**config.mk**
```make
export PLATFORM = asap7
export DESIGN_NAME = spi_controller_flat
export DESIGN_NICKNAME = d
export VERILOG_FILES = /design/src/rtl/spi_pkg.sv /design/src/rtl/spi_controller_if.sv /design/src/rtl/spi_clk_div.sv /design/src/rtl/spi_controller.sv /design/src/flat_wrapper.sv
export SDC_FILE = /design/constraint.sdc
export NUM_CORES = 1
export LEC_CHECK = 0
export BUFFER_PORTS_ARGS = -buffer_cell BUFx2_ASAP7_75t_R
export CORE_MARGIN = 0.75
export CORE_UTILIZATION = 50
export CORNER = BC
export DETAILED_ROUTE_END_ITERATION = 16
export PLACE_DENSITY = 0.72
export SETUP_SLACK_MARGIN = 2.0
export SLEW_MARGIN = 0
export SYNTH_ARGS = -nofsm -noshare
export SYNTH_HDL_FRONTEND = slang
export SYNTH_HIERARCHICAL = 1
export SYNTH_MINIMUM_KEEP_SIZE = 0
export SYNTH_SLANG_ARGS = --single-unit
```
**constraint.sdc**
```tcl
# times in ps, capacitances in fF
create_clock -name clk -period 780 [get_ports clk]
set_input_delay 156 -clock clk [delete_from_list [all_inputs] [get_ports clk]]
set_output_delay 156 -clock clk [all_outputs]
set_load 5 [all_outputs]
```
**src/rtl/spi_pkg.sv**
```systemverilog
// Shared SPI link definitions: frame geometry and FSM state encoding.
// Used by the SPI write controller and the peripheral register file.
package spi_pkg;

  localparam int   FRAME_W   = 16;
  localparam int   ADDR_W    = 7;
  localparam int   DATA_W    = 8;
  localparam logic WRITE_BIT = 1'b1;

  typedef enum logic [2:0] {
    IDLE,
    SETUP,
    SHIFT,
    HOLD,
    GAP
  } spi_state_t;

endpackage

```
**src/rtl/spi_controller_if.sv**
```systemverilog
// Request side (start/addr/data/busy/done) plus SPI pins of the controller.
// master: the SPI controller itself; slave: the requester / link observer.
interface spi_controller_if;
  import spi_pkg::*;

  logic              start;
  logic [ADDR_W-1:0] addr;
  logic [DATA_W-1:0] data;
  logic              busy;
  logic              done;
  logic              sclk;
  logic              cs_n;
  logic              copi;

  modport master (
    input  start, addr, data,
    output busy, done, sclk, cs_n, copi
  );

  modport slave (
    output start, addr, data,
    input  busy, done, sclk, cs_n, copi
  );

endinterface

```
**src/rtl/spi_clk_div.sv**
```systemverilog
// Tick generator: pulses tick every CLK_DIV enabled cycles.
// Ports: clk, rst_n, en (count), clr (sync clear), tick (on wrap).
module spi_clk_div #(
  parameter int CLK_DIV = 4
) (
  input  logic clk,
  input  logic rst_n,
  input  logic en,
  input  logic clr,
  output logic tick
);

  localparam int CW = $clog2(CLK_DIV) + 1;
  localparam logic [CW-1:0] LAST = CW'(CLK_DIV - 1);

  logic [CW-1:0] cnt;

  assign tick = en && (cnt == LAST);

  always_ff @(posedge clk or negedge rst_n) begin
    if (!rst_n) begin
      cnt <= '0;
    end else if (clr) begin
      cnt <= '0;
    end else if (en) begin
      cnt <= tick ? '0 : cnt + 1'b1;
    end
  end

endmodule

```
**src/rtl/spi_controller.sv**
```systemverilog
// SPI mode-0 write controller: one 16-bit {W, addr, data} frame per start.
// Ports: clk, rst_n, bus (start/addr/data in; busy/done/sclk/cs_n/copi out).
module spi_controller
  import spi_pkg::*;
#(
  parameter int CLK_DIV = 4
) (
  input  logic             clk,
  input  logic             rst_n,
  spi_controller_if.master bus
);

  spi_state_t         state;
  logic [FRAME_W-2:0] shreg;
  logic [4:0]         edge_cnt;
  logic               tick;

  spi_clk_div #(
    .CLK_DIV(CLK_DIV)
  ) u_div (
    .clk  (clk),
    .rst_n(rst_n),
    .en   (state != IDLE),
    .clr  (state == IDLE),
    .tick (tick)
  );

  // edge_cnt holds the index of the last sclk edge issued (even = rise).
  // Once all 32 edges are out, SHIFT waits one more tick with sclk low.
  always_ff @(posedge clk or negedge rst_n) begin
    if (!rst_n) begin
      state    <= IDLE;
      shreg    <= '0;
      edge_cnt <= '0;
      bus.busy <= 1'b0;
      bus.done <= 1'b0;
      bus.sclk <= 1'b0;
      bus.cs_n <= 1'b1;
      bus.copi <= 1'b0;
    end else begin
      bus.done <= 1'b0;
      unique case (state)
        IDLE: begin
          if (bus.start) begin
            state    <= SETUP;
            bus.busy <= 1'b1;
            bus.cs_n <= 1'b0;
            bus.copi <= WRITE_BIT;
            shreg    <= {bus.addr, bus.data};
            edge_cnt <= '0;
          end
        end
        SETUP: begin
          if (tick) begin
            state    <= SHIFT;
            bus.sclk <= 1'b1;
          end
        end
        SHIFT: begin
          if (tick) begin
            if (edge_cnt == 5'd31) begin
              state <= HOLD;
            end else begin
              edge_cnt <= edge_cnt + 5'd1;
              bus.sclk <= ~bus.sclk;
              if (bus.sclk && edge_cnt != 5'd30) begin
                bus.copi <= shreg[FRAME_W-2];
                shreg    <= {shreg[FRAME_W-3:0], 1'b0};
              end
            end
          end
        end
        HOLD: begin
          if (tick) begin
            state    <= GAP;
            bus.cs_n <= 1'b1;
            bus.copi <= 1'b0;
          end
        end
        GAP: begin
          if (tick) begin
            state    <= IDLE;
            bus.busy <= 1'b0;
            bus.done <= 1'b1;
          end
        end
        default: state <= IDLE;
      endcase
    end
  end

endmodule

```
**src/flat_wrapper.sv**
```systemverilog
// flat-port wrapper written by rule: the top's interface ports become plain ports
module spi_controller_flat import spi_pkg::*;
#(
  parameter int CLK_DIV = 4
)
  (clk, rst_n, bus_start, bus_addr, bus_data, bus_busy, bus_done, bus_sclk, bus_cs_n, bus_copi);
  spi_controller_if bus_i ();
  input  logic clk;
  input  logic rst_n;
  input wire logic [$bits(bus_i.start)-1:0] bus_start;
  input wire logic [$bits(bus_i.addr)-1:0] bus_addr;
  input wire logic [$bits(bus_i.data)-1:0] bus_data;
  output wire logic [$bits(bus_i.busy)-1:0] bus_busy;
  output wire logic [$bits(bus_i.done)-1:0] bus_done;
  output wire logic [$bits(bus_i.sclk)-1:0] bus_sclk;
  output wire logic [$bits(bus_i.cs_n)-1:0] bus_cs_n;
  output wire logic [$bits(bus_i.copi)-1:0] bus_copi;
  assign bus_i.start = bus_start;
  assign bus_i.addr = bus_addr;
  assign bus_i.data = bus_data;
  assign bus_busy = bus_i.busy;
  assign bus_done = bus_i.done;
  assign bus_sclk = bus_i.sclk;
  assign bus_cs_n = bus_i.cs_n;
  assign bus_copi = bus_i.copi;
  spi_controller #(.CLK_DIV(CLK_DIV)) u_core (.clk(clk), .rst_n(rst_n), .bus(bus_i));
endmodule
```
**asap7_excerpts/config.mk**
```make
# Excerpt of asap7/config.mk
# A value set with ?= is a default, which the design's own settings replace.
export DONT_USE_CELLS          = *x1p*_ASAP7* *xp*_ASAP7*
export DONT_USE_CELLS          += SDF* ICG*
export MIN_ROUTING_LAYER       ?= M2
export MIN_CLK_ROUTING_LAYER   ?= M4
export MAX_ROUTING_LAYER       ?= M7
```
**asap7_excerpts/tech.lef**
```lef
# Excerpt of asap7/lef/asap7_tech_1x_201209.lef
LAYER M1
  TYPE ROUTING ;
  DIRECTION VERTICAL ;
  PITCH 0.036 ;
  WIDTH 0.018 ;
END M1
LAYER M2
  TYPE ROUTING ;
  DIRECTION HORIZONTAL ;
  WIDTH 0.018 ;
  PITCH 0.045 0.036 ;
END M2
LAYER M3
  TYPE ROUTING ;
  DIRECTION VERTICAL ;
  PITCH 0.036 ;
  WIDTH 0.018 ;
END M3
LAYER M4
  TYPE ROUTING ;
  DIRECTION HORIZONTAL ;
  PITCH 0.048 ;
  WIDTH 0.024 ;
END M4
LAYER M5
  TYPE ROUTING ;
  DIRECTION VERTICAL ;
  PITCH 0.048 ;
  WIDTH 0.024 ;
END M5
LAYER M6
  TYPE ROUTING ;
  DIRECTION HORIZONTAL ;
  PITCH 0.064 ;
  WIDTH 0.032 ;
END M6
LAYER M7
  TYPE ROUTING ;
  DIRECTION VERTICAL ;
  PITCH 0.064 ;
  WIDTH 0.032 ;
  TYPE ROUTING ;
  DIRECTION VERTICAL ;
END M7
# Excerpt of asap7/lef/asap7sc7p5t_28_R_1x_220121a.lef
SITE asap7sc7p5t
  CLASS CORE ;
  SIZE 0.054 BY 0.270 ;
END asap7sc7p5t
```
**asap7_excerpts/setRC.tcl**
```tcl
# Excerpt of asap7/setRC.tcl
# kohm/um and fF/um, for estimates until the routed wires are extracted.
set_layer_rc -layer M2 -resistance 4.62311E-02 -capacitance 1.84542E-01
set_layer_rc -layer M3 -resistance 3.63251E-02 -capacitance 1.53955E-01
set_layer_rc -layer M4 -resistance 2.03083E-02 -capacitance 1.89434E-01
set_layer_rc -layer M5 -resistance 1.93005E-02 -capacitance 1.71593E-01
set_layer_rc -layer M6 -resistance 1.18619E-02 -capacitance 1.76146E-01
set_layer_rc -layer M7 -resistance 1.25311E-02 -capacitance 1.47030E-01
set_wire_rc -signal -resistance 3.23151E-02 -capacitance 1.73323E-01
set_wire_rc -clock -resistance 5.13971E-02 -capacitance 1.44549E-01
```
**asap7_excerpts/cells.lib**
```liberty
/* Excerpt of the cell library that the flow read, with its values unchanged. Cells: for some kinds
   of gate, the type with the most instances after synthesis of run 1. It also covers part of the
   worst setup path after layout of run 1. Delay tables are given for some arcs of that path, cut to
   the rows and columns near its slews and loads. Of an arc's conditions, only those that set its
   delay on the path are kept. Further tables are examples, with their first few index points only.
   Units and nominal conditions, the same in each file, are given once. Other cells, attributes and
   tables are omitted. */
/* asap7/lib/NLDM/asap7sc7p5t_AO_RVT_FF_nldm_211120.lib.gz */
library (asap7sc7p5t_AO_RVT_FF_nldm_211120) {
  delay_model : table_lookup;
  capacitive_load_unit (1,ff);
  leakage_power_unit : "1pW";
  time_unit : "1ps";
  voltage_unit : "1V";
  input_threshold_pct_fall : 50;
  input_threshold_pct_rise : 50;
  nom_temperature : 0;
  nom_voltage : 0.77;
  output_threshold_pct_fall : 50;
  output_threshold_pct_rise : 50;
  slew_lower_threshold_pct_fall : 10;
  slew_lower_threshold_pct_rise : 10;
  slew_upper_threshold_pct_fall : 90;
  slew_upper_threshold_pct_rise : 90;
  operating_conditions (PVT_0P77V_0C) {
    process : 1;
    temperature : 0;
    voltage : 0.77;
  }
  lu_table_template (delay_template_7x7_x1) {
    variable_1 : input_net_transition;
    variable_2 : total_output_net_capacitance;
  }
  cell (AO221x2_ASAP7_75t_R) {
    area : 0.16038;
    pin (Y) {
      direction : output;
      function : "(A1 * A2) + (B1 * B2) + (C)";
      timing () {
        related_pin : "C";
        timing_sense : positive_unate;
        timing_type : combinational;
        when : "(A1 * !A2 * B1 * !B2)";
        cell_fall (delay_template_7x7_x1) {
          index_1 ("20, 40");
          index_2 ("11.52, 23.04, 46.08, 92.16");
          values ( \
            "44.6344, 58.8086, 85.8477, 139.384", \
            "49.1109, 63.2917, 90.3277, 143.859" \
          );
        }
      }
    }
    pin (A1) {
      direction : input;
      capacitance : 0.523944;
    }
    pin (A2) {
      direction : input;
      capacitance : 0.489429;
    }
    pin (B1) {
      direction : input;
      capacitance : 0.570629;
    }
    pin (B2) {
      direction : input;
      capacitance : 0.537131;
    }
    pin (C) {
      direction : input;
      capacitance : 0.533998;
    }
  }
}
/* asap7/lib/NLDM/asap7sc7p5t_INVBUF_RVT_FF_nldm_220122.lib.gz */
library (asap7sc7p5t_INVBUF_RVT_FF_nldm_211120) {
  lu_table_template (delay_template_7x7_x1) {
    variable_1 : input_net_transition;
    variable_2 : total_output_net_capacitance;
  }
  cell (INVx1_ASAP7_75t_R) {
    area : 0.04374;
    leakage_power () {
      value : 32.6162;
    }
    pin (Y) {
      direction : output;
      function : "!A";
      timing () {
        related_pin : "A";
        timing_sense : negative_unate;
        timing_type : combinational;
        cell_fall (delay_template_7x7_x1) {
          index_1 ("40, 80");
          index_2 ("0.72, 1.44");
          values ( \
            "9.35102, 13.0167", \
            "11.6061, 16.525" \
          );
        }
      }
    }
    pin (A) {
      direction : input;
      capacitance : 0.683716;
    }
  }
}
/* asap7/lib/NLDM/asap7sc7p5t_OA_RVT_FF_nldm_211120.lib.gz */
library (asap7sc7p5t_OA_RVT_FF_nldm_211120) {
  lu_table_template (delay_template_7x7_x1) {
    variable_1 : input_net_transition;
    variable_2 : total_output_net_capacitance;
  }
  cell (OA21x2_ASAP7_75t_R) {
    area : 0.10206;
    leakage_power () {
      value : 118.393;
    }
    pin (Y) {
      direction : output;
      function : "(A1 * B) + (A2 * B)";
      timing () {
        related_pin : "B";
        timing_sense : positive_unate;
        timing_type : combinational;
        when : "(A1 * !A2)";
        cell_rise (delay_template_7x7_x1) {
          index_1 ("20, 40, 80");
          index_2 ("1.44, 2.88");
          values ( \
            "18.9316, 21.4773", \
            "21.713, 24.3251", \
            "25.7161, 28.3808" \
          );
        }
      }
    }
    pin (A1) {
      direction : input;
      capacitance : 0.618357;
    }
    pin (A2) {
      direction : input;
      capacitance : 0.64849;
    }
    pin (B) {
      direction : input;
      capacitance : 0.636321;
    }
  }
}
/* asap7/lib/NLDM/asap7sc7p5t_SIMPLE_RVT_FF_nldm_211120.lib.gz */
library (asap7sc7p5t_SIMPLE_RVT_FF_nldm_250407) {
  lu_table_template (delay_template_7x7) {
    variable_1 : input_net_transition;
    variable_2 : total_output_net_capacitance;
  }
  cell (AND3x1_ASAP7_75t_R) {
    area : 0.08748;
    pin (Y) {
      direction : output;
      function : "(A * B * C)";
      timing () {
        related_pin : "C";
        timing_sense : positive_unate;
        timing_type : combinational;
        cell_fall (delay_template_7x7) {
          index_1 ("40, 80, 160");
          index_2 ("1.44, 2.88, 5.76");
          values ( \
            "22.0642, 25.6933, 32.5355", \
            "27.711, 31.4229, 38.2771", \
            "35.5966, 39.5165, 46.4319" \
          );
        }
      }
    }
    pin (A) {
      direction : input;
      capacitance : 0.653322;
    }
    pin (B) {
      direction : input;
      capacitance : 0.612447;
    }
    pin (C) {
      direction : input;
      capacitance : 0.645417;
    }
  }
  cell (NAND2x1_ASAP7_75t_R) {
    area : 0.08748;
    cell_leakage_power : 73.0228;
    leakage_power () {
      value : 73.0228;
    }
    pin (Y) {
      direction : output;
      function : "(!A) + (!B)";
      timing () {
        related_pin : "B";
        timing_sense : negative_unate;
        timing_type : combinational;
        cell_rise (delay_template_7x7) {
          index_1 ("80, 160");
          index_2 ("0.72, 1.44");
          values ( \
            "18.2496, 23.0692", \
            "25.8527, 32.0535" \
          );
        }
      }
    }
    pin (A) {
      direction : input;
      capacitance : 1.07898;
    }
    pin (B) {
      direction : input;
      capacitance : 1.08055;
    }
  }
}
/* asap7/lib/NLDM/asap7sc7p5t_SEQ_RVT_FF_nldm_220123.lib */
library (asap7sc7p5t_SEQ_RVT_FF_nldm_220123) {
  lu_table_template (delay_template_7x7) {
    variable_1 : input_net_transition;
    variable_2 : total_output_net_capacitance;
  }
  power_lut_template (passive_power_template_7x1) {
    variable_1 : input_transition_time;
  }
  cell (DFFASRHQNx1_ASAP7_75t_R) {
    area : 0.37908;
    leakage_power () {
      value : 190.671;
    }
    pin (QN) {
      direction : output;
      function : "IQN";
      timing () {
        related_pin : "CLK";
        timing_sense : non_unate;
        timing_type : rising_edge;
        cell_fall (delay_template_7x7) {
          index_1 ("10, 20, 40");
          index_2 ("5.76, 11.52");
          values ( \
            "57.9249, 73.4601", \
            "60.73, 76.2625", \
            "64.8754, 80.4174" \
          );
        }
      }
    }
    pin (CLK) {
      direction : input;
      capacitance : 0.503152;
      internal_power () {
        when : "(!D * !RESETN * !SETN * !QN)";
        rise_power (passive_power_template_7x1) {
          index_1 ("5, 10");
          values ( \
            "0.3345, 0.32966" \
          );
        }
      }
    }
    pin (D) {
      direction : input;
      capacitance : 0.623429;
    }
    pin (RESETN) {
      direction : input;
      capacitance : 0.802909;
    }
    pin (SETN) {
      direction : input;
      capacitance : 1.16446;
    }
    ff (IQN,IQNN) {
      clear : "!SETN";
      clocked_on : "CLK";
      next_state : "!D";
      preset : "!RESETN";
    }
  }
}
```
# After elaboration in Yosys (flattened, before gate mapping)

Index checks and enable logic that the tools add are counted.

$add $sub $neg: 2
Equality and inequality tests: 15
Multiplexer cells: 34
Bitwise logic cells: 1
Reductions and logical operators: 17

Operator list:

| operator                                                         | number |
|---|---|
| 15-bit two-way mux                                               | 4 |
| 15-bit one-hot mux with 2 select lines                           | 1 |
| 3-bit two-way mux                                                | 9 |
| 5-bit two-way mux                                                | 3 |
| 3-bit one-hot mux with 5 select lines                            | 1 |
| 2-bit != test (second input constant)                            | 6 |
| 6-bit AND reduction                                              | 2 |
| 1-bit two-way mux                                                | 11 |
| 5-bit one-hot mux with 2 select lines                            | 1 |
| 2-bit nonzero test                                               | 5 |
| 3-bit by 2-bit == test with 1-bit output (second input constant) | 3 |
| 4-bit AND reduction                                              | 2 |
| 1-bit one-hot mux with 2 select lines                            | 3 |
| 3-bit AND reduction                                              | 2 |
| 3-bit nonzero test                                               | 2 |
| 5-bit by 1-bit adder with 5-bit output (second input constant)   | 1 |
| 5-bit == test (second input constant)                            | 1 |
| 5-bit != test (second input constant)                            | 1 |
| 5-bit AND reduction                                              | 1 |
| 2-bit by 1-bit != test with 1-bit output (second input constant) | 2 |
| 3-bit by 1-bit adder with 3-bit output (second input constant)   | 1 |
| 3-bit by 1-bit == test with 1-bit output (second input constant) | 1 |
| 3-bit == test (second input constant)                            | 1 |
| 3-bit zero test                                                  | 1 |
| other kinds (3)                                                  | 4 |

Register bits: 31
Input port bits: 18
Output and inout bits: 5
Logic and storage cells: 78

# Logic depth before layout (Yosys ltp)

Gate-level depths: netlist of run 1.

Depth after elaboration: 6
Mapped depth: 13
Gate-level depth less buffers: 10

# Cells and area by module

The synthesis of run 1 kept the hierarchy.

By module, submodules not included:

| module         | times used | cells each | area each (sq um) | sequential area each (sq um) |
|---|---|---|---|---|
| spi_controller | 1          | 170        | 24.028            | 10.614 |
| spi_clk_div    | 1          | 14         | 2.085             | 1.137 |

# Least setup slack after synthesis of run 1

OpenSTA, ideal clock, no wires.

Kind: input-to-reg
Start: input bus_start
End: register u_core.shreg[10]
Library setup time: 14.7 ps
Data arrival time: 273.1 ps
Required time: 765.3 ps
Path slack: 492.3 ps
Cell stages on the path: 7
Buffers on the path: 2
Cells stage by stage: NAND2x1 -> OA211x2 -> BUFx6f -> AO221x2 -> BUFx6f -> NAND2x1 -> OA21x2

Cells in the longest elaborated chain, start to end: 2

RTL lines:

| item                                 | line                 | RTL |
|---|---|---|
| from (decl)                          | flat_wrapper.sv:10   | `input wire logic [$bits(bus_i.start)-1:0] bus_start;` |
| 2-bit != test (no source line)       | n/a                  |  |
| 5-bit AND reduction (no source line) | n/a                  |  |
| to (signal assigned)                 | spi_controller.sv:49 | `shreg <= {bus.addr, bus.data};` |
| to (signal assigned)                 | spi_controller.sv:68 | `shreg <= {shreg[FRAME_W-3:0], 1'b0};` |
| to (decl)                            | spi_controller.sv:14 | `logic [FRAME_W-2:0] shreg;` |

No other way between the ends.
A chain may end at the register's enable or synchronous reset.

# Worst setup path in the final report of run 1

Start: register u_core.state[2]
End: register u_core.shreg[5]

Cells in the longest elaborated chain, start to end: 4
Elaborated cells between the ends (all ways): 11
Classes of those cells: eq/ne (5); mux (1); reduce/logical (5)

RTL lines:

| item                                 | line                 | RTL |
|---|---|---|
| from (decl)                          | spi_controller.sv:13 | `spi_state_t state;` |
| from (signal assigned)               | spi_controller.sv:32 | `state <= IDLE;` |
| from (signal assigned)               | spi_controller.sv:45 | `state <= SETUP;` |
| from (signal assigned)               | spi_controller.sv:55 | `state <= SHIFT;` |
| 3-bit nonzero test                   | spi_controller.sv:23 | `.en (state != IDLE),` |
| 1-bit logical AND                    | spi_clk_div.sv:18    | `assign tick = en && (cnt == LAST);` |
| named net u_core.tick                | spi_controller.sv:16 | `logic tick;` |
| 2-bit != test (no source line)       | n/a                  |  |
| 5-bit AND reduction (no source line) | n/a                  |  |

The timed path passes the listed nets, and every way through them passes these cells.

# Cells and area after synthesis of run 1, for the excerpt's cell types

Instances and area:

| library cell                  | number | area (sq um) |
|---|---|---|
| NAND2x1                       | 34     | 2.974 |
| OA21x2                        | 33     | 3.368 |
| DFFASRHQNx1                   | 31     | 11.751 |
| INVx1                         | 16     | 0.700 |
| AND3x1                        | 3      | 0.262 |
| AO221x2                       | 1      | 0.160 |
| types not in the excerpt (24) | 66     | 6.896 |
| all cells                     | 184    | 26.113 |

# Slew, load and delay along the final worst setup path of run 1

With extracted wires. A load is pins plus wire; the timer also models wire resistance, so a delay can differ from the table's value at that load.

Kind: reg-to-reg
Clock arrival at the launching flip-flop: 35.7 ps

Arcs:

| library cell | arc       | edge in and out | wire delay to the input (ps) | input slew (ps) | fanout | output load (fF) | arc delay (ps) |
|---|---|---|---|---|---|---|---|
| DFFASRHQNx1  | CLK -> QN | rise -> fall    | 0.0                          | 20.1            | 10     | 8.91             | 68.8 |
| AND3x1       | C -> Y    | fall -> fall    | 1.0                          | 58.4            | 2      | 2.05             | 26.2 |
| INVx2        | A -> Y    | fall -> rise    | 0.1                          | 13.7            | 6      | 6.54             | 14.4 |
| INVx2        | A -> Y    | rise -> fall    | 0.1                          | 22.8            | 2      | 1.88             | 8.1 |
| OR3x2        | C -> Y    | fall -> fall    | 0.1                          | 10.1            | 3      | 2.52             | 27.5 |
| NOR2x1       | B -> Y    | fall -> rise    | 0.1                          | 13.4            | 7      | 6.19             | 22.3 |
| INVx1        | A -> Y    | rise -> fall    | 1.1                          | 41.1            | 1      | 0.58             | 8.7 |
| OA211x2      | A2 -> Y   | fall -> fall    | 0.0                          | 11.0            | 6      | 5.33             | 30.3 |
| AO221x2      | C -> Y    | fall -> fall    | 0.5                          | 21.5            | 30     | 29.32            | 62.7 |
| NAND2x1      | B -> Y    | fall -> rise    | 7.3                          | 89.0            | 1      | 0.77             | 19.5 |
| OA21x2       | B -> Y    | rise -> rise    | 0.1                          | 21.2            | 1      | 0.79             | 17.9 |

Data arrival time: 352.4 ps
Required time: 803.9 ps
Path slack: 451.4 ps

==> results.md, run 1 <==
- Run status: complete, no violations
- Slowest library cell on the worst path: DFFASRHQNx1_ASAP7_75t_R
- Number of instances in the synthesized netlist: roughly 180
- Fraction of power consumed by combinational cells: between 50% and 60%
- Tightest Pin Transition: around 110 ps
- Hold Vio Cnt, Final: 0
- Initial standard-cell utilization of the core: just over 50%
- Max Clock Skew: 3.38 ps
- Library cells used by synthesis: 30
- Setup repair after global routing missed its margin: no
- Clock slew at the register clock pins of the worst setup and hold paths: ~20 ps
- Timing-limited maximum frequency: between 3000 and 4000 MHz
- Worst hold slack after final layout: 40.1 ps
- P&R area growth vs syn: 15.4%
- Utilization of the core after routing: roughly three fifths
- Clk Latency, worst-skew pair: about 37 ps
- Cells along the critical path: AND3x1 -> INVx2 -> INVx2 -> OR3x2 -> NOR2x1 -> INVx1 -> OA211x2 -> AO221x2 -> NAND2x1 -> OA21x2
- Number of top-level pins: 23
- Post-route minimum period: ~330 ps
- Int Power: between 150 and 200 uW
- Vias post-DR: about 1700
- Critical path destination: u_core/shreg[5]$_DFFE_PN0P_
- Cell at the root of the clock tree: BUFx2_ASAP7_75t_R
- Maximum fanout along the worst path: 30
- Seq/Total Area, Yosys: 45.0%
- Pin count of the biggest net entering global routing: 33
- Number of global-route vias before repair: roughly 1600
- Non-filler instance count after layout: between 200 and 300
- Critical path type: flip-flop to flip-flop
- PostCTS Resize Cnt: 0
- Total M4 wirelength after detailed routing: 24 um
- Worst setup margin: roughly 450 ps
- Remaining routing DRC violations: 0
- Combined area of all synthesized cells: around 26 um^2
- Data required time at the worst endpoint: roughly 800 ps
- Maximum clock path buffer count: 2
- H-tree lvl count: 2
- Clock tree from TritonCTS: built
- Number of design-rule violations left by the first detailed-router iteration: 30
- Reg2Reg Depth: 10
- Placed instance count: 276
- Overall die height: between 8 and 9 um
- Tot GR Track Use: between 7 and 8%
- Net switching power of the design: 134 uW
- Final Cell Area: ~30 um^2
- Crit end category: flip-flop
- Port Buf Inserts: 22
- Post-detailed-placement half-perimeter wirelength: about 280 um
- Hold buffer count at CTS: 0
- Class of the most critical hold timing path: flip-flop to flip-flop
- R2R setup slack: 451 ps
- Routed wirelength normalized by instance count: 1.40 um
- #FFs+latches synth: 31
- TritonRoute pass-1 iters: 2
- Routed via count divided by cell count: 6.06
- Startpoint type of the worst setup path: flip-flop
- Final number of max-transition violations: 0
- Number of antenna cells inserted: 0
- Number of rows created at floorplan: 26
- Switching share of total power: 40.8%
- Aggregate global routing overflow: 0
- Number of logic stages on the critical path including buffering: 10
- Buffering stage count on the worst path with inverters included: 3
- Synthesis warning total: 34
- Fraction of final layout cells sized beyond drive strength 1: about a third
- Launch point of the critical path: u_core/state[2]$_DFFE_PN0P_
- Sinks on the clock net: 31
- Wire length the detailed router placed on M2: ~170 um
- Instance area after placement: 29.4 um^2
- Reg-to-Reg Start: u_core/state[2]$_DFFE_PN0P_
- Fraction of the cycle the final worst path needs: a little over two fifths
- Power per unit of standard cell area: ~11000 nW/um^2
- IR Drop Worst-Case VDD: just over 2 mV
- Global-route wire length before repair: ~700 um
- Top cell family by delay on the critical path: compound AO/OA/AOI/OAI gates
- Die ar.: 76.1 um^2
- Post-Place Worst Slack: approximately 450 ps
- DR WL M3: around 190 um
- Part of the total power dissipated in the clock network: between 10% and 20%
- Die boundary width: 8.73 um
- Accumulated negative setup slack: 0 ps
- Post-layout nets: between 200 and 250
- Endpoint of the lowest-slack register-to-register path: u_core/shreg[5]$_DFFE_PN0P_
- Leakage Power: 14.4 nW
- Number of maximum-capacitance violations: 0
- Wire length after detailed routing: roughly 400 um
- Mean instance size in the synthesized netlist: between 0.1 and 0.15 um^2
- Remaining antenna violation count after routing: 0
- Number of CTS-inserted buffers: 5
- Delay of the slowest cell on the worst path: between 60 and 70 ps
- Crit path top cell by count: INVx2_ASAP7_75t_R
- Worst slew margin relative to its limit: between 60% and 70%
- Routability congestion estimate from global placement: ~0.53
- Setup-violating endpoint count in the final report: 0
- Post-CTS setup-driven buffer insertion count: 0
- Part of the total power dissipated in sequential elements: a little over a third
- Sum of internal, switching and leakage power: between 300 and 400 uW
- Endpoint arrival time on the critical path: around 350 ps
- Area of the core: about 50 um^2
[cells in the mapped netlist]
| master | instances | share of area (%) |
|---|---|---|
| AND4x1_ASAP7_75t_R | 1 | 0.39 |
| AO21x1_ASAP7_75t_R | 6 | 2.0 |
| AND2x2_ASAP7_75t_R | 5 | 1.7 |
| OA211x2_ASAP7_75t_R | 2 | 0.89 |
| DFFASRHQNx1_ASAP7_75t_R | 31 | 45 |
| OA21x2_ASAP7_75t_R | 33 | 13 |
| OR5x1_ASAP7_75t_R | 1 | 0.45 |
| AND3x2_ASAP7_75t_R | 2 | 0.78 |
| OAI21x1_ASAP7_75t_R | 3 | 1.3 |
| AO221x1_ASAP7_75t_R | 1 | 0.56 |
| BUFx3_ASAP7_75t_R | 2 | 0.67 |
| XNOR2x2_ASAP7_75t_R | 2 | 1.2 |
| BUFx2_ASAP7_75t_R | 5 | 1.4 |
| AND2x4_ASAP7_75t_R | 1 | 0.56 |
| NAND2x1_ASAP7_75t_R | 34 | 11 |
| OR3x2_ASAP7_75t_R | 1 | 0.39 |
| OAI22x1_ASAP7_75t_R | 4 | 2.2 |
| AO221x2_ASAP7_75t_R | 1 | 0.61 |
| OR3x1_ASAP7_75t_R | 6 | 2.0 |
| AOI21x1_ASAP7_75t_R | 5 | 2.2 |
| INVx2_ASAP7_75t_R | 2 | 0.45 |
| TIEHIx1_ASAP7_75t_R | 2 | 0.34 |
| NAND3x1_ASAP7_75t_R | 2 | 1.2 |
| AND5x1_ASAP7_75t_R | 1 | 0.45 |
| OR4x1_ASAP7_75t_R | 4 | 1.6 |
| AND3x1_ASAP7_75t_R | 3 | 1.0 |
| NOR2x1_ASAP7_75t_R | 3 | 1.0 |
| INVx1_ASAP7_75t_R | 16 | 2.7 |
| OR2x2_ASAP7_75t_R | 1 | 0.34 |
| BUFx6f_ASAP7_75t_R | 4 | 2.2 |
[kinds of logic after synthesis]
logic type,synth area share (%)
other,0.335
AOI/OAI and AO/OA,22.8
DFF,45.0
buffers and inverters,7.43
and+or+nand+nor,23.2
xor gates and xnor gates,1.23
[state kept, by name, summed over array words and instances, names as in the netlist]
| signal | count |
|---|---|
| u_core/bus.cs_n | 1 |
| u_core/bus.sclk | 1 |
| u_core/bus.copi | 1 |
| u_core/shreg | 15 |
| u_core/state | 3 |
| u_core/u_div/cnt | 3 |
| u_core/bus.done | 1 |
| u_core/edge_cnt | 5 |
| u_core/bus.busy | 1 |
[per-layer routing]
| metal | global-route usage, % | vias to the layer above | part of all wire, % |
|---|---|---|---|
| M2 | 17.2 | 950 | 43 |
| M5 | 2.20 | 0 | 2.8 |
| M1 | - | 678 | - |
| M6 | 0 | 0 | 0 |
| M4 | 2.58 | 20 | 6.0 |
| M3 | 12.7 | 72 | 47 |
| M7 | 0 | - | 0 |
[worst min-delay path by stage]
stage	to	depth (start not counted)	slack (ps)	startpoint
floorplan	u_core/bus.busy$_DFFE_PN0P_	1	37	u_core/bus.busy$_DFFE_PN0P_
global placement	u_core/bus.cs_n$_DFFE_PN1P_	1	40	u_core/bus.cs_n$_DFFE_PN1P_
detailed placement	u_core/bus.cs_n$_DFFE_PN1P_	1	40	u_core/bus.cs_n$_DFFE_PN1P_
CTS	u_core/bus.cs_n$_DFFE_PN1P_	1	40	u_core/bus.cs_n$_DFFE_PN1P_
global route	u_core/bus.cs_n$_DFFE_PN1P_	1	42	u_core/bus.cs_n$_DFFE_PN1P_
finish	u_core/bus.cs_n$_DFFE_PN1P_	1	40	u_core/bus.cs_n$_DFFE_PN1P_
[power by group through the flow]
stage / registers, mW / clock network [mW] / logic, mW
floorplan: 0.113 / 0 / 0.176
global placement: 0.122 / 0 / 0.167
detailed placement: 0.122 / 0 / 0.168
CTS: 0.120 / 0.0410 / 0.169
global route: 0.122 / 0.0434 / 0.178
finish: 0.120 / 0.0408 / 0.169
[placed cells by master, fill, tap and decap left out]
cell type / netlist / layout
NOR2x1_ASAP7_75t_R: 3 / 3
OA21x2_ASAP7_75t_R: 33 / 33
INVx1_ASAP7_75t_R: 16 / 16
AO221x1_ASAP7_75t_R: 1 / 1
AND5x1_ASAP7_75t_R: 1 / 1
NAND2x1_ASAP7_75t_R: 34 / 34
BUFx12_ASAP7_75t_R: 0 / 1
AND4x1_ASAP7_75t_R: 1 / 1
AND2x4_ASAP7_75t_R: 1 / 1
AOI21x1_ASAP7_75t_R: 5 / 5
OR3x1_ASAP7_75t_R: 6 / 6
TIEHIx1_ASAP7_75t_R: 2 / 31
NAND3x1_ASAP7_75t_R: 2 / 2
BUFx2_ASAP7_75t_R: 5 / 29
AO21x1_ASAP7_75t_R: 6 / 6
AO221x2_ASAP7_75t_R: 1 / 1
AND3x2_ASAP7_75t_R: 2 / 2
OR3x2_ASAP7_75t_R: 1 / 1
OR4x1_ASAP7_75t_R: 4 / 4
OA211x2_ASAP7_75t_R: 2 / 2
INVx2_ASAP7_75t_R: 2 / 2
DFFASRHQNx1_ASAP7_75t_R: 31 / 31
OAI22x1_ASAP7_75t_R: 4 / 4
XNOR2x2_ASAP7_75t_R: 2 / 2
OR5x1_ASAP7_75t_R: 1 / 1
OR2x2_ASAP7_75t_R: 1 / 1
OAI21x1_ASAP7_75t_R: 3 / 3
AND3x1_ASAP7_75t_R: 3 / 3
AND2x2_ASAP7_75t_R: 5 / 5
[cell type report]
cell class | count | area (um^2)
Tie cell | 31 | 1.36
Clock buffer | 8 | 0.744
Multi-Input combinational cell | 122 | 12.3
Tap cell | 52 | 1.52
Timing Repair Buffer | 22 | 1.60
Inverter | 18 | 0.816
Fill cell | 296 | 20.3
Sequential cell | 31 | 11.8
Note: power is estimated with default switching activity, not from simulation.
==> inputs of run 2 (changes only) <==
- PLACE_DENSITY: 0.72 -> 0.74
- clock period: 780 -> 270 ps (I/O delays scaled with it)
==> run 2 against run 1 <==
Against the previous run: routed wire length rose by 2.8%; non-clock buffer count rose by 8; clock power rose to 2.9 times the previous value; sequential share of layout area fell by 1.1 points; core utilization rose by 1.7 points; cell count rose by 2.8%; register-to-register slack got worse by 440 ps; die area did not move; first-iteration DRC count fell by 43%.
==> results.md, run 2 (same netlist as run 1, synthesis figures left out) <==
- Pin count of the biggest net entering global routing: 32
- Number of top-level pins: 23
- Hold buffer count at CTS: 0
- Worst slew margin relative to its limit: around two thirds
- Placed instance count: ~280
- Worst hold slack after final layout: just under 30 ps
- Max Clock Skew: 3.00 ps
- H-tree lvl count: 2
- Instance area after placement: 30.0 um^2
- Class of the most critical hold timing path: input port to flip-flop
- Clk Latency, worst-skew pair: roughly 37 ps
- Aggregate global routing overflow: 0
- Delay of the slowest cell on the worst path: between 40 and 50 ps
- Routed via count divided by cell count: 5.99
- Crit end category: flip-flop
- Slowest library cell on the worst path: DFFASRHQNx1_ASAP7_75t_R
- Clock tree from TritonCTS: built
- Fraction of final layout cells sized beyond drive strength 1: a little under two fifths
- Remaining routing DRC violations: 0
- IR Drop Worst-Case VDD: 7.47 mV
- Tightest Pin Transition: just over 100 ps
- Number of flip-flops in the largest register: 15
- Remaining antenna violation count after routing: 0
- Switching share of total power: around two fifths
- Post-Place Worst Slack: approximately 16 ps
- Net switching power of the design: roughly 400 uW
- Part of the total power dissipated in sequential elements: between 30% and 40%
- Leakage Power: 15.4 nW
- Port Buf Inserts: 22
- Routed wirelength normalized by instance count: around 1.4 um
- Final number of max-transition violations: 0
- Die boundary width: slightly below 9 um
- Maximum clock path buffer count: 2
- Sum of internal, switching and leakage power: 992 uW
- Post-route minimum period: roughly 250 ps
- Part of the total power dissipated in the clock network: a little under an eighth
- Power per unit of standard cell area: between 30000 and 40000 nW/um^2
- Accumulated negative setup slack: 0 ps
- Cell at the root of the clock tree: BUFx2_ASAP7_75t_R
- Post-layout nets: roughly 260
- Maximum fanout along the worst path: 30
- Run status: complete, no violations
- Number of antenna cells inserted: 0
- Number of rows created at floorplan: 26
- Wire length after detailed routing: 409 um
- Most common cell after layout, fill and taps aside: NAND2x1_ASAP7_75t_R
- Number of design-rule violations left by the first detailed-router iteration: 17
- Buffering stage count on the worst path with inverters included: 4
- Setup-violating endpoint count in the final report: 0
- Area of the core: ~50 um^2
- Fraction of power consumed by combinational cells: between 50 and 60%
- Routability congestion estimate from global placement: 0.551
- Global-route wire length before repair: around 700 um
- Register with the highest flop count: u_core/shreg
- Cells along the critical path: AND3x1 -> INVx2 -> INVx2 -> OR3x2 -> NOR2x2 -> INVx1 -> OA211x2 -> AO221x2 -> BUFx10 -> NAND2x1 -> OA21x2
- Sinks on the clock net: 31
- Top library cells by usage in the layout, fill and taps aside: 34 x NAND2x1_ASAP7_75t_R, 33 x OA21x2_ASAP7_75t_R, 31 x DFFASRHQNx1_ASAP7_75t_R, 31 x TIEHIx1_ASAP7_75t_R, 29 x BUFx2_ASAP7_75t_R
- Endpoint arrival time on the critical path: between 200 and 300 ps
- Timing-limited maximum frequency: 3940 MHz
- Hold Vio Cnt, Final: 0
- Startpoint type of the worst setup path: flip-flop
- Crit path top cell by count: INVx2_ASAP7_75t_R
- Worst setup margin: 16.4 ps
- Critical path type: flip-flop to flip-flop
- Utilization of the core after routing: 61.5%
- Number of CTS-inserted buffers: 5
- Clock slew at the register clock pins of the worst setup and hold paths: 20 ps
- Number of maximum-capacitance violations: 0
- Final Cell Area: between 30 and 40 um^2
- Fraction of the cycle the final worst path needs: around 94%
- P&R area growth vs syn: 18.7%
- Int Power: between 500 and 600 uW
- Number of global-route vias before repair: between 1500 and 2000
- Overall die height: just under 9 um
- TritonRoute pass-1 iters: 4
- Vias post-DR: approximately 1700
- Post-detailed-placement half-perimeter wirelength: between 200 and 300 um
- Setup repair after global routing missed its margin: no
- Die ar.: ~76 um^2
- Non-filler instance count after layout: a little under 300
- Registers with the highest flip-flop counts: u_core/shreg: 15 flops, u_core/edge_cnt: 5 flops
- Initial standard-cell utilization of the core: approximately half
- Data required time at the worst endpoint: ~300 ps
- Top cell family by delay on the critical path: compound AO/OA/AOI/OAI gates
- Tot GR Track Use: a little over 7%
[run 2: what timing repair did]
item | CTS | global route
setup buffers | 0 | 2
setup endpoints to repair | 0 | 5
resized for setup | 0 | 1
[run 2: worst paths after layout]
| check | cells past startpoint | to | from | slack (ps) |
|---|---|---|---|---|
| worst max-delay path | 11 | u_core/shreg[1]$_DFFE_PN0P_ | u_core/state[2]$_DFFE_PN0P_ | 16 |
| worst min-delay path | 3 | u_core/shreg[0]$_DFFE_PN0P_ | bus_data[0] | 29 |
| worst max register to register | 11 | u_core/shreg[1]$_DFFE_PN0P_ | u_core/state[2]$_DFFE_PN0P_ | 16 |
| worst min register to register | 1 | u_core/bus.busy$_DFFE_PN0P_ | u_core/bus.busy$_DFFE_PN0P_ | 40 |
| max in group asynchronous | 1 | u_core/bus.cs_n$_DFFE_PN1P_ | rst_n | 193 |
| min in group asynchronous | 1 | u_core/shreg[2]$_DFFE_PN0P_ | rst_n | 31 |
[run 2: cell type report]
type	count	area, um^2
fillers	287	19.4
multi-input cells	122	12.4
flip-flops and latches	31	11.8
repair buffers	30	2.42
well taps	52	1.52
tie cells	31	1.36
inverters	18	0.816
clock buffers	8	0.744
[run 2: power groups by stage]
stage | Combinational (mW) | Clock (mW) | Sequential, mW
6_report | 0.546 | 0.117 | 0.330
4_1_cts | 0.534 | 0.119 | 0.330
3_3_place_gp | 0.527 | 0 | 0.335
2_1_floorplan | 0.510 | 0 | 0.327
5_1_grt | 0.572 | 0.125 | 0.335
3_5_place_dp | 0.532 | 0 | 0.335
[run 2: layer usage]
metal | global-route usage, % | up-vias | wire, um
M6 | 0 | 0 | 0
M5 | 2.65 | 0 | 14
M2 | 17.6 | 957 | 175
M3 | 12.9 | 78 | 194
M7 | 0 | - | 0
M1 | - | 694 | -
M4 | 2.58 | 20 | 25
[run 2: tightest hold or removal path, stage by stage]
cell                 delay, ps
BUFx2_ASAP7_75t_R           12
AOI21x1_ASAP7_75t_R          8
AOI21x1_ASAP7_75t_R          6
==> inputs of run 3 (changes only) <==
- CTS_BUF_LIST: not set -> BUFx4_ASAP7_75t_R BUFx8_ASAP7_75t_R BUFx16f_ASAP7_75t_R
- PLACE_DENSITY: 0.74 -> 0.71
==> run 3 against run 2 <==
Against the previous run: register-to-register slack got worse by 3 ps; flip-flop and latch count unchanged; first-iteration DRC count grew to 3.8 times the previous value; count of clock-buffer cells in the layout decreased by 1; die area unchanged; highest routed layer unchanged; combinational power fell by 0.9%; clock power rose by 3%; sequential share of layout area is 0.071 points higher.
==> results.md, run 3 (same netlist as run 1, synthesis figures left out) <==
- Port Buf Inserts: 22
- TritonRoute pass-1 iters: 2
- Routed wirelength normalized by instance count: 1.39 um
- Area of the core: 50.4 um^2
- PostCTS Resize Cnt: 0
- Setup repair after global routing missed its margin: no
- Worst setup margin: ~13 ps
- Footprint of the flip-flops and latches: between 10 and 15 um^2
- Placed instance count: around 280
- Sum of internal, switching and leakage power: ~990 uW
- Non-filler instance count after layout: a little under 300
- Critical path type: flip-flop to flip-flop
- Die ar.: 76.1 um^2
- Maximum fanout along the worst path: 19
- Tot GR Track Use: ~7%
- Die boundary width: about 8.7 um
- Worst slew margin relative to its limit: about two thirds
- Area of the multi-input gates: around 12 um^2
- Max Clock Skew: approximately 2.2 ps
- Post-CTS setup-driven buffer insertion count: 0
- R2R setup slack: about 13 ps
- Startpoint type of the worst setup path: flip-flop
- Fraction of the cycle the final worst path needs: between 90% and 100%
- Number of CTS-inserted buffers: 5
- Post-Place Worst Slack: about 18 ps
- IR Drop Worst-Case VDD: between 5 and 6 mV
- Cell at the root of the clock tree: BUFx4_ASAP7_75t_R
- Clk Latency, worst-skew pair: 40 ps
- Routed via count divided by cell count: about 6.0
- Post-layout nets: 256
- Sinks on the clock net: 31
- Reg-to-Reg Start: u_core/state[2]$_DFFE_PN0P_
- Reg2Reg Depth: 11
- Post-route minimum period: ~260 ps
- Tightest Pin Transition: 101 ps
- Maximum clock path buffer count: 2
- Registers with the highest flip-flop counts: u_core/shreg: 15 flops, u_core/edge_cnt: 5 flops
- Setup-violating endpoint count in the final report: 0
- Fillcell total: 304
- Top library cells by usage in the layout, fill and taps aside: 34 x NAND2x1_ASAP7_75t_R, 33 x OA21x2_ASAP7_75t_R, 31 x DFFASRHQNx1_ASAP7_75t_R, 31 x TIEHIx1_ASAP7_75t_R, 22 x BUFx2_ASAP7_75t_R
- Pin count of the biggest net entering global routing: 32
- Wire length after detailed routing: about 410 um
- DR WL M3: ~190 um
- Aggregate global routing overflow: 0
- Final number of max-transition violations: 0
- Remaining routing DRC violations: 0
- P&R area growth vs syn: 18.5%
- Startpoint of the most critical hold path: bus_data[0]
- Endpoint of the lowest-slack register-to-register path: u_core/shreg[5]$_DFFE_PN0P_
- Initial standard-cell utilization of the core: 51.8%
- Timing-limited maximum frequency: approximately 3900 MHz
- Number of flip-flops in the largest register: 15
- Overall die height: 8.73 um
- Crit end category: flip-flop
- Post-detailed-placement half-perimeter wirelength: a little under 300 um
- Wire length the detailed router placed on M2: around 170 um
- Global-route wire length before repair: ~700 um
- Clock tree from TritonCTS: built
- Power per unit of standard cell area: between 30000 and 40000 nW/um^2
- Clock slew at the register clock pins of the worst setup and hold paths: around 15 ps
- Leakage Power: approximately 15 nW
- Hold buffer count at CTS: 0
- Hold-critical path depth: 3
- Routability congestion estimate from global placement: 0.554
- Remaining antenna violation count after routing: 0
- Hold Vio Cnt, Final: 0
- Class of the most critical hold timing path: input port to flip-flop
- Number of rows created at floorplan: 26
- Fraction of final layout cells sized beyond drive strength 1: 36.8%
- Number of maximum-capacitance violations: 0
- Data required time at the worst endpoint: around 300 ps
- Worst hold endpoint: u_core/shreg[0]$_DFFE_PN0P_
- Run status: complete, no violations
- Endpoint arrival time on the critical path: around 280 ps
- Number of antenna cells inserted: 0
- Number of top-level pins: 23
- Total M4 wirelength after detailed routing: 28 um
- Vias post-DR: between 1500 and 2000
- Most common cell after layout, fill and taps aside: NAND2x1_ASAP7_75t_R
- Number of design-rule violations left by the first detailed-router iteration: 64
- H-tree lvl count: 2
- Register with the highest flop count: u_core/shreg
- Number of global-route vias before repair: around 1600
[run 3: cell count changes in the layout (fill, tap and decap cells not counted)]
cell	before	now
BUFx10_ASAP7_75t_R	1	0
BUFx12_ASAP7_75t_R	1	0
BUFx2_ASAP7_75t_R	29	22
BUFx3_ASAP7_75t_R	7	5
BUFx4_ASAP7_75t_R	0	7
BUFx6f_ASAP7_75t_R	0	2
INVx2_ASAP7_75t_R	2	3
[run 3: final cells by class]
cell class              count  share of cell area (%)
clock buffers               7                    2.31
clock inverters             1                   0.189
inverters                  18                    2.64
multi-input cells         122                    40.1
flip-flops and latches     31                    38.0
well taps                  52                    4.90
tie cells                  31                    4.38
repair buffers             29                    7.54
[run 3: power breakdown]
group	switching, mW	internal (mW)	total (mW)
registers	0.0656	0.266	0.332
logic	0.273	0.267	0.541
clock network	0.0577	0.0628	0.121
[run 3: worst max-delay path: stages, from the launching register on]
cell and delay (ps):
DFFASRHQNx1_ASAP7_75t_R 43, AND3x1_ASAP7_75t_R 19, INVx2_ASAP7_75t_R 8, INVx2_ASAP7_75t_R 6, OR3x2_ASAP7_75t_R 29, NOR2x2_ASAP7_75t_R 15
INVx1_ASAP7_75t_R 7, OA211x2_ASAP7_75t_R 30, AO221x2_ASAP7_75t_R 32, BUFx6f_ASAP7_75t_R 20, NAND2x1_ASAP7_75t_R 11, OA21x2_ASAP7_75t_R 17
[run 3: layer usage]
layer  part of all wire, %  GRT usage [%]  up-vias
M1                       -              -      692
M2                      42           16.2      967
M3                      48           13.2       71
M4                     6.9           2.52       18
M5                     3.0           2.59        0
M6                       0              0        0
M7                       0              0        -
[run 3: stage by stage]
stage               utilization [%]  setup TNS, ps  instance area [um^2]  hold WS [ps]
global route                   61.4              0                  30.9          24.6
global placement               59.8              0                  30.2          39.5
finish                         61.4              0                  30.9          25.1
floorplan                         -          -22.1                  27.4          28.2
detailed placement             59.8              0                  30.2          39.1
CTS                            61.4              0                  30.9          25.1
[run 3: how the worst max path moves through the flow]
stage / start / end / slack [ps] / cells after the start
after floorplan: u_core/state[0]$_DFFE_PN0P_ / u_core/shreg[10]$_DFFE_PN0P_ / -2 / 12
after global placement: u_core/state[2]$_DFFE_PN0P_ / u_core/shreg[4]$_DFFE_PN0P_ / 20 / 11
after detailed placement: u_core/state[2]$_DFFE_PN0P_ / u_core/shreg[5]$_DFFE_PN0P_ / 18 / 11
after CTS: u_core/state[2]$_DFFE_PN0P_ / u_core/shreg[5]$_DFFE_PN0P_ / 16 / 11
after global routing: u_core/state[1]$_DFFE_PN0P_ / u_core/shreg[6]$_DFFE_PN0P_ / 5 / 11
final: u_core/state[2]$_DFFE_PN0P_ / u_core/shreg[5]$_DFFE_PN0P_ / 13 / 11
